[src/rtl/lfsr_pkg.sv]
// Shared definitions for the LFSR sequence generator: FSM state encoding,
// feedback mode constants and default maximal-length tap masks per width.
// No logic; imported by lfsr_step and lfsr_seq_gen.
package lfsr_pkg;

  typedef enum logic [1:0] {
    ST_IDLE = 2'd0,
    ST_RUN  = 2'd1,
    ST_DONE = 2'd2
  } state_t;

  localparam logic MODE_FIB = 1'b0;
  localparam logic MODE_GAL = 1'b1;

  localparam logic [7:0]  TAPS_W8  = 8'hB8;
  localparam logic [15:0] TAPS_W16 = 16'hB400;
  localparam logic [31:0] TAPS_W32 = 32'h80200003;

  // Known-good tap masks for common widths; other widths fall back to the
  // 8-bit mask and should override TAPS explicitly.
  function automatic logic [31:0] default_taps(input int width);
    case (width)
      16:      return {16'h0000, TAPS_W16};
      32:      return TAPS_W32;
      default: return {24'h000000, TAPS_W8};
    endcase
  endfunction

endpackage

[src/rtl/lfsr_step.sv]
// One LFSR advance, Fibonacci or Galois form.
// Latency: purely combinational. Backpressure: none (caller decides when to load).
// Ports: state (current LFSR value), mode (0=Fibonacci, 1=Galois), next (advanced value).
module lfsr_step #(
  parameter int               WIDTH = 8,
  parameter logic [WIDTH-1:0] TAPS  = WIDTH'(lfsr_pkg::default_taps(WIDTH))
) (
  input  logic [WIDTH-1:0] state,
  input  logic             mode,
  output logic [WIDTH-1:0] next
);
  import lfsr_pkg::*;

  logic             fib_fb;
  logic [WIDTH-1:0] fib_next;
  logic [WIDTH-1:0] gal_next;

  always_comb begin
    // Fibonacci: parity of the tapped bits shifts in at the LSB.
    fib_fb   = ^(state & TAPS);
    fib_next = {state[WIDTH-2:0], fib_fb};
    // Galois: shift right, and the bit falling out of the LSB toggles every tap.
    gal_next = (state >> 1) ^ (state[0] ? TAPS : '0);
    next     = (mode == MODE_GAL) ? gal_next : fib_next;
  end

endmodule

[src/rtl/lfsr_seq_gen.sv]
// Seeded LFSR generator emitting seq_num values over a valid/ready output.
// Latency: start sampled at an edge -> first value (the seed) valid right after it.
// Backpressure: num and the remaining count hold while num_valid && !num_ready.
// Ports:
//   clk, rst             clock, synchronous active-high reset
//   start, mode          start request (IDLE only), 0=Fibonacci / 1=Galois
//   sw_in, seq_num       seed and value count, captured with start
//   num, num_valid       current value and its valid flag
//   num_ready            consumer accept
//   busy, done           high while running, one-cycle completion pulse
module lfsr_seq_gen #(
  parameter int               WIDTH    = 8,
  parameter int               CNT_W    = 8,
  parameter logic [WIDTH-1:0] TAPS     = WIDTH'(lfsr_pkg::default_taps(WIDTH)),
  parameter logic [WIDTH-1:0] ZERO_SUB = WIDTH'(1)
) (
  input  logic             clk,
  input  logic             rst,
  input  logic             start,
  input  logic             mode,
  input  logic [WIDTH-1:0] sw_in,
  input  logic [CNT_W-1:0] seq_num,
  output logic [WIDTH-1:0] num,
  output logic             num_valid,
  input  logic             num_ready,
  output logic             busy,
  output logic             done
);
  import lfsr_pkg::*;

  state_t           state_q, state_d;
  logic [WIDTH-1:0] lfsr_q, lfsr_d;
  logic [WIDTH-1:0] lfsr_adv;
  logic [WIDTH-1:0] seed_eff;
  logic [CNT_W-1:0] remain_q, remain_d;
  logic             mode_q, mode_d;
  logic             beat;

  lfsr_step #(
    .WIDTH (WIDTH),
    .TAPS  (TAPS)
  ) u_step (
    .state (lfsr_q),
    .mode  (mode_q),
    .next  (lfsr_adv)
  );

  // An all-zero LFSR is a fixed point, so a zero seed is replaced.
  assign seed_eff = (sw_in == '0) ? ZERO_SUB : sw_in;
  assign beat     = (state_q == ST_RUN) && num_ready;

  always_comb begin
    state_d  = state_q;
    lfsr_d   = lfsr_q;
    remain_d = remain_q;
    mode_d   = mode_q;
    case (state_q)
      ST_IDLE: begin
        if (start) begin
          lfsr_d   = seed_eff;
          remain_d = seq_num;
          mode_d   = mode;
          // A zero-length request still reports completion, without beats.
          state_d  = (seq_num == '0) ? ST_DONE : ST_RUN;
        end
      end
      ST_RUN: begin
        if (beat) begin
          lfsr_d   = lfsr_adv;
          remain_d = remain_q - CNT_W'(1);
          if (remain_q == CNT_W'(1)) begin
            state_d = ST_DONE;
          end
        end
      end
      ST_DONE: begin
        state_d = ST_IDLE;
      end
      default: begin
        state_d = ST_IDLE;
      end
    endcase
  end

  always_ff @(posedge clk) begin
    if (rst) begin
      state_q  <= ST_IDLE;
      lfsr_q   <= '0;
      remain_q <= '0;
      mode_q   <= MODE_FIB;
    end else begin
      state_q  <= state_d;
      lfsr_q   <= lfsr_d;
      remain_q <= remain_d;
      mode_q   <= mode_d;
    end
  end

  // All outputs come straight from registers, so there is no combinational
  // path from any input to any output.
  assign num       = lfsr_q;
  assign num_valid = (state_q == ST_RUN);
  assign busy      = (state_q == ST_RUN);
  assign done      = (state_q == ST_DONE);

endmodule

[config.mk]
export PLATFORM = ihp-sg13g2
export DESIGN_NAME = lfsr_seq_gen
export DESIGN_NICKNAME = d
export VERILOG_FILES = /design/src/rtl/lfsr_pkg.sv /design/src/rtl/lfsr_step.sv /design/src/rtl/lfsr_seq_gen.sv
export SDC_FILE = /design/constraint.sdc
export NUM_CORES = 1
export LEC_CHECK = 0
export ABC_AREA = 1
export BUFFER_PORTS_ARGS = -buffer_cell sg13g2_buf_2
export CAP_MARGIN = 40
export CORE_MARGIN = 20
export CORE_UTILIZATION = 50
export CTS_CLUSTER_DIAMETER = 40
export CTS_CLUSTER_SIZE = 6
export DETAILED_ROUTE_END_ITERATION = 8
export GPL_TIMING_DRIVEN = 1
export PLACE_DENSITY_LB_ADDON = 0.12
export SLEW_MARGIN = 15
export SYNTH_ARGS = -nofsm -noshare
export SYNTH_HDL_FRONTEND = slang
export SYNTH_SLANG_ARGS = --single-unit
[constraint.sdc]
create_clock -name clk -period 1.1 [get_ports clk]
set_input_delay 0.165 -clock clk [delete_from_list [all_inputs] [get_ports clk]]
set_output_delay 0.165 -clock clk [all_outputs]
set_load 0.02 [all_outputs]
==> results by group, run 1 <==
Min path
  – Hold path endpoint: mode_q
  – Min-Delay Path Class: in -> reg
  – Hold Path Stages: 3
  – Worst hold start: mode

Worst setup path
  – R2r worst-path depth: 9
  – CP required: 1.17 ns
  – CP Class: reg -> reg
  – R2R setup slack: ~0.067 ns
  – Worst r2r src: state_q[0]
  – FF-to-FF End: num[2]
  – Critical path endpoint category: flip-flop
  – Worst Setup Start Kind: flip-flop
  – CP Data Arrival Time: around 1.1 ns
  – CP Max Fanout: 8

Floorplan
  – Core area: 4440 um2
  – Die H: roughly 110 um
  – Row Count: 17
  – Die X: 109 um
  – Initial core utilization: between 50 and 60%
  – Top-level I/O count: 32
  – Die Area: 12000 um2
  – Tap Count: 0

Synth
  – Compound-Gate Fraction of Synth Area: 20.8%
  – Synthesized area: 2410 um2
  – Top cells by area, synth: dfrbpq_1 (39%), a21oi_1 (12%), o21ai_1 (8.3%), nand2_1 (7.5%), nor2_1 (6.0%)
  – Synth warnings: 1
  – Synth Register Bits: 19
  – Post-synth top area cell: dfrbpq_1
  – Share of the synthesized area in the top cell type: 38.5%
  – Cell variety after synth: 27
  – Mux contribution to synthesized area: 0%
  – XOR/XNOR Fraction of Synth Area: 4.21%
  – Synthesized instance count: roughly 190
  – Mean cell area of the mapped netlist: 13.0 um2
  – Simple logic cell fraction of the synthesized area: 25.8%
  – Largest family of logic cells by synthesized area: simple AND/OR/NAND/NOR gates
  – Register area share after synthesis: 38.5%

Timing
  – Slew Limit Headroom: 93.4%
  – Slew Viols, Final: 0
  – Final Hold Viols: 0
  – Fmax: 968 MHz
  – Worst-Margin Slew: 0.166 ns
  – Max-fanout violation count: 0
  – Fin crit share: 93.9%
  – Final period demand of the worst path: 1.03 ns
  – Count of final setup violators: 0
  – Worst Skew: 0.0101 ns

Drt
  – Via Count: 1381
  – Detailed Routing Iterations Pass 1: 4
  – DRC viols: 0
  – WL per Instance: 19.8 um
  – Drt initial violations: 67
  – WL final: roughly 5000 um
  – Antenna-violating nets left: 0
  – Vias per cell: about 5.4

Global routing
  – Antenna violations before repair: 0
  – Total GRT Usage: 5.94%
  – Vias in the first global route: between 1000 and 1500
  – Global-route wire length before repair: 8020 um
  – GRT overflow: 0
  – Largest net degree at the start of global routing: 9

Cells and area
  – N_diodes: 0
  – Synth-to-layout area growth: 23.4%
  – Share of cells above drive strength 1: 21.3%
  – Final #Nets: 276
  – Cell Count, Final, Fillers Out: 254

Power
  – Pleak: 103 nW
  – PD cells: 655 nW/um2
  – Total power draw: 1.95 mW
  – Worst IR Drop VDD: 7.27 mV

Place
  – Placed Cells: 244
  – Port bufs: 31
  – DP HPWL: 4030 um
  – RePlAce Congestion: 0.497

Status
  – Status: finished, final reports clean

Job
  – Max-cap violations: 0

Clocking
  – Clock latency on the worst-skew pair: around 0.2 ns
  – TritonCTS clock tree: done
  – Clock root cell: buf_2
  – Reg clk slew, reported paths: 0.07 ns
  – H-tree levels: 2
  – Cts hold-fix bufs: 0
  – Sink Count: 19
  – Num CTS Buffers: 5
  – Clock Path Buffers: 2
-- repair_timing --
| action | in CTS | in global routing |
|---|---|---|
| endpoints found under the setup margin | 1 | 15 |
| pin swaps | 0 | 2 |
| setup buffers | 0 | 4 |
| resized for setup | 3 | 8 |
| gates cloned | 0 | 0 |
-- area by class of cell --
cell class,count,area [um2]
Clock inverter,1,5.44
Clock buffer,5,45.4
Inverter,22,138
Multi-Input combinational cell,136,1230
Timing Repair Buffer,52,494
Tie cell,19,138
Sequential cell,19,934
Fill cell,250,1460
-- per-stage QoR --
step | utilization (%) | TNS (ns) | setup slack, ns | hold slack [ns] | cell area (um2)
floorplan | - | 0 | 0.151 | 0.218 | 2550
global placement | 64.4 | 0 | 0.0640 | 0.297 | 2860
detailed placement | 64.4 | 0 | 0.0422 | 0.297 | 2860
CTS | 65.7 | 0 | 0.00801 | 0.123 | 2920
global route | 67.1 | -0.00435 | -0.00435 | 0.116 | 2980
finish | 67.1 | 0 | 0.0668 | 0.130 | 2980
-- logic make-up (layout without fill, tap and decap cells) --
logic type / after synthesis / after routing
DFF: 19 / 19
AOI/OAI and AO/OA: 55 / 55
xor gates and xnor gates: 7 / 7
buffers and inverters: 30 / 80
other: 1 / 19
and+or+nand+nor: 74 / 74
-- worst max path at each step --
stage                     startpoint           to  cells after the start
after floorplan           state_q[0]  remain_q[1]                      7
after global placement    state_q[1]       num[3]                      7
after detailed placement  state_q[0]  remain_q[2]                      7
after CTS                 state_q[0]         busy                      5
after global routing      state_q[0]  remain_q[3]                      7
final                     state_q[0]       num[2]                      9
-- layout by cell type, fill, tap and decap left out, types with 2 or more instances in the layout --
cell / synthesis / layout
dfrbpq_1: 19 / 17
nand2_1: 25 / 25
nand3b_1: 2 / 2
a21oi_1: 31 / 31
dfrbpq_2: 0 / 2
nor2b_1: 2 / 2
buf_4: 1 / 3
and2_1: 3 / 3
nor2_1: 20 / 20
buf_2: 1 / 39
inv_1: 20 / 19
inv_2: 1 / 3
tiehi: 1 / 19
xnor2_1: 3 / 3
o21ai_1: 22 / 22
buf_1: 3 / 13
buf_8: 3 / 2
nor3_1: 3 / 3
xor2_1: 4 / 4
nand3_1: 10 / 10
a22oi_1: 2 / 2
nand2b_1: 4 / 4
-- synthesized netlist by cell type (all sizes together) --
cell     n
nand3b   2
nand4    1
a22oi    2
dfrbpq  19
nand2   26
nor4     1
tiehi    1
and2     3
buf      8
xor2     4
nor3     4
nand3   10
nor2b    2
nand2b   4
a21oi   31
nor2    21
o21ai   22
inv     22
xnor2    3
-- metal layers --
metal   track usage (%)  up-vias  routed length (um)  part of all wire (%)
Metal5                0        -                   0                     0
Metal4           0.0397        0                 151                   3.0
Metal3             8.87       36                2090                    42
Metal2             15.8      599                2790                    55
Metal1                -      746                   -                     -
-- power breakdown --
| part | switching (mW) | internal [mW] |
|---|---|---|
| sequential | 0.0745 | 1.06 |
| clock | 0.152 | 0.0931 |
| combinational | 0.326 | 0.243 |
-- critical path, stage by stage, from the launching register on --
cell and delay [ns]:
dfrbpq_2 0.23, inv_8 0.04, nor2_2 0.09, buf_1 0.11, inv_2 0.07, buf_4 0.10, a21oi_1 0.07, o21ai_1 0.06
and2_1 0.08, a21oi_1 0.06
-- sequential cells by signal, indices dropped and copies added, names as in the netlist --
name / cells
mode_q: 1
num: 8
remain_q: 8
state_q: 2
Power figures use the tool's default switching activity.
==> run 2, diff against run 1 <==
- PLACE_DENSITY: default -> 0.74
- PLACE_DENSITY_LB_ADDON: 0.12 -> default
==> run 2 against run 1 <==
Effect of this change: first-iteration DRC count increased by 55%; global-route usage increased by 0.10 points; clock power decreased by 2%; setup slack got worse by 0.0022 ns; non-clock buffer count increased by 3; final cell count increased by 1.2%; largest cell class unchanged; largest power group unchanged.
==> results by group, run 2 (synthesis results as in run 1) <==
Status
  – Status: finished, final reports clean

Timing
  – Fin crit share: 94.1% (+0.20 points)
  – Hold WS: 0.143 ns (+0.0128 ns)
  – Worst Slack Setup Final: 0.0646 ns (-0.00224 ns)
  – Count of final setup violators: 0 (unchanged)
  – Max-fanout violation count: 0 (unchanged)
  – RSZ-0062 raised after global routing: true
  – Final Hold Viols: 0 (unchanged)
  – Slew Limit Headroom: 93.3% (-0.096 points)
  – Worst-Margin Slew: 0.168 ns (+0.00242 ns)
  – Setup TNS: 0 ns (unchanged)
  – Slew Viols, Final: 0 (unchanged)
  – Worst Skew: 0.00954 ns (-0.000604 ns)
  – Fmax: 966 MHz (-0.22%)
  – Final period demand of the worst path: 1.04 ns (+0.00224 ns)

Cells and area
  – Multi-input gate area: 1240 um2 (+0.74%)
  – N_diodes: 0 (unchanged)
  – Share of cells above drive strength 1: 21.0% (-0.25 points)
  – Synth-to-layout area growth: 24.7%
  – Fin util: 67.8% (+0.69 points)
  – Cell Count, Final, Fillers Out: 257 (+1.2%)
  – Most common cell after layout, fill and taps aside: buf_2
  – Final #Nets: 279 (+1.1%)
  – Most frequent cells in the layout: buf_2 (40), a21oi_1 (30), nand2_1 (25), o21ai_1 (22), inv_1 (21)
  – Sequential cell area: 934 um2 (unchanged)
  – FILL cells: 239 (-4.4%)
  – Final instance area: 3010 um2 (+1.0%)

Floorplan
  – Row Count: 17 (unchanged)
  – Core area: 4440 um2 (unchanged)
  – Initial core utilization: 54.4% (unchanged)
  – Die X: 109 um (unchanged)
  – Die H: 109 um (unchanged)
  – Die Area: 12000 um2 (unchanged)
  – Top-level I/O count: 32 (unchanged)
  – Tap Count: 0 (unchanged)

Global routing
  – GRT overflow: 0 (unchanged)
  – Antenna violations before repair: 0 (unchanged)
  – Global-route wire length before repair: 8060 um (+0.55%)
  – Vias in the first global route: 1319 (-0.60%)
  – Largest net degree at the start of global routing: 9 (unchanged)
  – Total GRT Usage: 6.04% (+0.10 points)

Power
  – Internal: 1.41 mW (+0.82%)
  – Switch Pwr: 0.551 mW (-0.28%)
  – Total power draw: 1.96 mW (+0.51%)
  – Switching Fraction: 28.1% (-0.22 points)
  – Gate power share: 29.8% (+0.6 points)
  – Pleak: 105 nW (+1.4%)
  – PD cells: 651 nW/um2 (-0.52%)
  – Seq pwr share: 58.0% (-0.2 points)
  – Clock share of power: 12.2% (-0.4 points)
  – Worst IR Drop VDD: 4.40 mV (-40%)

Drt
  – Vias per cell: 5.61 (+3.2%)
  – DRC viols: 0 (unchanged)
  – WL final: 5210 um (+3.6%)
  – Via Count: 1442 (+4.4%)
  – Detailed Routing Iterations Pass 1: 4 (unchanged)
  – Drt initial violations: 104 (+55%)
  – WL per Instance: 20.3 um (+2.4%)
  – Antenna-violating nets left: 0 (unchanged)

Worst setup path
  – CP Max Fanout: 6 (-2)
  – Critical path endpoint category: flip-flop
  – CP Data Arrival Time: 1.11 ns (about the same)
  – CP Class: reg -> reg
  – R2R setup slack: 0.06 ns (about the same)
  – CP required: 1.17 ns (about the same)
  – Worst Setup Start Kind: flip-flop

Clocking
  – Reg clk slew, reported paths: 0.06 ns (about the same)
  – Sink Count: 19 (unchanged)
  – Clock root cell: buf_2
  – Clock latency on the worst-skew pair: 0.20 ns (about the same)
  – H-tree levels: 2 (unchanged)
  – Cts hold-fix bufs: 0 (unchanged)
  – Clock Path Buffers: 2 (unchanged)
  – TritonCTS clock tree: done
  – Num CTS Buffers: 5 (unchanged)

Place
  – Placed Cells: 247 (+1.2%)
  – Port bufs: 31 (unchanged)
  – DP Area: 2860 um2 (about the same)
  – RePlAce Congestion: 0.503 (+1.0%)
  – Dpl ws: 0.0597 ns (+0.0174 ns)
  – DP HPWL: 4140 um (+2.8%)

Min path
  – Min-Delay Path Class: in -> reg

Job
  – Max-cap violations: 0 (unchanged)
[run 2: cell count changes in the layout (fill, tap and decap cells not counted), moves of 2 or more]
cell	before	now
buf_4	3	1
inv_2	3	1
buf_1	13	16
inv_1	19	21
[run 2: worst paths after layout]
path | to | start | cells past startpoint
worst min-delay path | mode_q | mode | 3
worst min register to register | remain_q[4] | remain_q[4] | 2
worst max register to register | remain_q[1] | state_q[0] | 8
worst max-delay path | remain_q[1] | state_q[0] | 8
[run 2: power by group through the flow]
stage / registers (mW) / clock network [mW] / logic [mW]
finish: 1.14 / 0.240 / 0.584
global route: 1.15 / 0.274 / 0.648
CTS: 1.14 / 0.251 / 0.534
detailed placement: 1.15 / 0 / 0.531
global placement: 1.15 / 0 / 0.520
floorplan: 1.15 / 0 / 0.374
[run 2: what timing repair did]
action | in CTS | in global routing
setup endpoints to repair | 1 | 12
resized for setup | 3 | 10
cloned | 0 | 0
hold endpoints to repair | 0 | 0
setup buffers | 0 | 5
pin swaps | 0 | 2
[run 2: area by class of cell]
class	instances	share of cell area, %
Clock buffer	5	1.51
Clock inverter	1	0.181
Inverter	22	4.46
Multi-Input combinational cell	136	41.0
Sequential cell	19	31.0
Tie cell	19	4.58
Timing Repair Buffer	55	17.2
[run 2: critical path: stages (launching register included)]
cell and delay, ns:
dfrbpq_2 0.23, inv_8 0.04, nor2_2 0.13, buf_8 0.12, buf_1 0.10, nand3_1 0.10
o21ai_1 0.06, o21ai_1 0.07, a21oi_1 0.08
[run 2: routing by layer]
layer / share of wire (%) / GRT usage [%] / vias to the layer above / wire length (um)
Metal1: - / - / 747 / -
Metal2: 54 / 16.8 / 631 / 2810
Metal4: 6.7 / 0 / 0 / 347
Metal5: 0 / 0 / - / 0
Metal3: 39 / 8.48 / 64 / 2050
==> run 3, diff against run 2 <==
- CELL_PAD_IN_SITES_DETAIL_PLACEMENT: default -> 1
- CELL_PAD_IN_SITES_GLOBAL_PLACEMENT: default -> 2
- CORE_UTILIZATION: 50 -> 33
- CTS_CLUSTER_SIZE: 6 -> default
- PLACE_DENSITY: 0.74 -> default
- PLACE_DENSITY_LB_ADDON: default -> 0.1
==> run 3 against run 2 <==
Effect of this change: core utilization is 23 points lower; combinational power hardly changed; sequential cell count stayed put; highest routed layer unchanged; worst hold slack worse by 0.011 ns; clock power is 46% higher; largest power group unchanged; die area is 31% higher; sequential share of layout area is 0.071 points higher; clock-buffer cell count stayed put; setup slack better by 0.013 ns; clock skew is 0.0055 ns lower; non-clock buffer count is 3 lower; critical path depth is 3 lower.
==> results by group, run 3 (synthesis results as in run 1) <==
Drt
  – Metal3 WL: 2320 um (+13%)
  – Via Count: 1355 (-6.0%)
  – WL final: 5950 um (+14%)
  – WL per Instance: 23.4 um (+15%)
  – DR WL Metal4: 13 um (-96%)
  – Detailed Routing Iterations Pass 1: 4 (unchanged)
  – Antenna-violating nets left: 0 (unchanged)
  – Drt initial violations: 50 (-52%)
  – Vias per cell: 5.33 (-4.9%)
  – DRC viols: 0 (unchanged)
  – DRT Metal2 WL: 3610 um (+28%)

Timing
  – Count of final setup violators: 0 (unchanged)
  – Setup TNS: 0 ns (unchanged)
  – Worst Slack Setup Final: 0.0776 ns (+0.0130 ns)
  – Max-fanout violation count: 0 (unchanged)
  – Slew Viols, Final: 0 (unchanged)
  – Final period demand of the worst path: 1.02 ns (-0.0130 ns)
  – Fmax: 978 MHz (+1.3%)
  – Fin crit share: 92.9% (-1.2 points)
  – Final Hold Viols: 0 (unchanged)
  – Slew Limit Headroom: 92.9% (-0.36 points)
  – Worst Skew: 0.00401 ns (-0.00553 ns)
  – Worst-Margin Slew: 0.177 ns (+0.00904 ns)
  – RSZ-0062 raised after global routing: false

Clocking
  – TritonCTS clock tree: done
  – Num CTS Buffers: 5 (unchanged)
  – Clock Path Buffers: 2 (unchanged)
  – Cts hold-fix bufs: 0 (unchanged)
  – H-tree levels: 2 (unchanged)
  – Sink Count: 19 (unchanged)
  – Clock root cell: buf_4
  – Clock latency on the worst-skew pair: 0.19 ns (about the same)
  – Reg clk slew, reported paths: 0.04 ns (-0.02 ns)

Global routing
  – Vias in the first global route: 1404 (+6.4%)
  – Total GRT Usage: 5.36% (-0.69 points)
  – Global-route wire length before repair: 9270 um (+15%)
  – Antenna violations before repair: 0 (unchanged)
  – Largest net degree at the start of global routing: 9 (unchanged)
  – GRT overflow: 0 (unchanged)

Cells and area
  – Fin util: 44.5% (-23 points)
  – Synth-to-layout area growth: 24.2%
  – Cell Count, Final, Fillers Out: 254 (-1.2%)
  – Share of cells above drive strength 1: 20.5% (-0.54 points)
  – FILL cells: 531 (+120%)
  – Most common cell after layout, fill and taps aside: buf_2
  – N_diodes: 0 (unchanged)
  – Most frequent cells in the layout: buf_2 (33), a21oi_1 (31), nand2_1 (25), o21ai_1 (22), inv_1 (21)
  – Final #Nets: 276 (-1.1%)

Floorplan
  – Tap Count: 0 (unchanged)
  – Die H: 126 um (+15%)
  – Initial core utilization: 35.8% (-19 points)
  – Row Count: 21 (+4)
  – Top-level I/O count: 32 (unchanged)
  – Die Area: 15800 um2 (+31%)
  – Core area: 6740 um2 (+52%)
  – Die X: 126 um (+15%)

Worst setup path
  – CP Class: reg -> out
  – CP Data Arrival Time: 0.86 ns (-0.25 ns)
  – CP required: 0.94 ns (-0.23 ns)
  – Worst Setup Start Kind: flip-flop
  – Critical path endpoint category: output port
  – CP Max Fanout: 8 (+2)

Place
  – DP HPWL: 4790 um (+16%)
  – RePlAce Congestion: 0.496 (-1.2%)
  – Placed Cells: 246 (-0.40%)
  – Dpl ws: 0.0157 ns (-0.0440 ns)
  – Port bufs: 31 (unchanged)

Power
  – Clock share of power: 17.0% (+4.8 points)
  – Pleak: 218 nW (+110%)
  – Worst IR Drop VDD: 3.86 mV (-12%)
  – Switch Pwr: 0.588 mW (+6.7%)
  – Gate power share: 28.1% (-1.7 points)
  – Internal: 1.48 mW (+5.1%)
  – Seq pwr share: 55.0% (-3.0 points)
  – Total power draw: 2.07 mW (+5.6%)
  – Switching Fraction: 28.4% (+0.31 points)
  – PD cells: 690 nW/um2 (+6.0%)

Job
  – Max-cap violations: 0 (unchanged)

Status
  – Status: finished, final reports clean

Min path
  – Min-Delay Path Class: in -> reg
run 3: worst paths after layout:
kind,endpoint,start,slack [ns],cells after the start
worst min register to register,remain_q[4],remain_q[4],0.31,2
worst min-delay path,mode_q,mode,0.13,3
worst max register to register,num[0],state_q[0],0.10,9
worst max-delay path,busy,state_q[0],0.08,5
run 3: cell type report:
class                      instances  area [um2]  area share [%]
sequential                        19         933            31.1
multi-input combinational        136        1230            41.1
clock inverter                     1        5.44           0.181
timing repair buffer              52         483            16.1
clock buffer                       5        72.6            2.42
inverter                          22         134            4.48
tie                               19         138            4.60
run 3: metrics by stage:
stage               area (um2)  hold WS [ns]
floorplan                 2550         0.218
global placement          2860         0.301
detailed placement        2860         0.308
CTS                       2940         0.125
global route              3000         0.123
finish                    3000         0.131
run 3: metal layers:
| metal | vias up | part of all wire (%) | GRT usage [%] |
|---|---|---|---|
| Metal1 | 745 | - | - |
| Metal2 | 604 | 61 | 14.5 |
| Metal4 | 0 | 0.22 | 0 |
| Metal5 | - | 0 | 0 |
| Metal3 | 6 | 39 | 7.75 |
run 3: repair_timing:
item,CTS,global route
setup buffers,0,2
pin swaps,0,2
gates resized for setup,2,8
endpoints found under the setup margin,1,18
run 3: worst max-delay path: stages, from the launching register on:
cell      delay [ns]
dfrbpq_2        0.22
inv_8           0.04
nor2_2          0.09
buf_8           0.11
buf_4           0.11
buf_2           0.11
run 3: power groups by stage:
stage | logic, mW | registers [mW] | clock network [mW]
4_1_cts | 0.559 | 1.14 | 0.367
2_1_floorplan | 0.374 | 1.15 | 0
6_report | 0.581 | 1.14 | 0.351
3_3_place_gp | 0.542 | 1.15 | 0
3_5_place_dp | 0.554 | 1.15 | 0
5_1_grt | 0.654 | 1.15 | 0.389
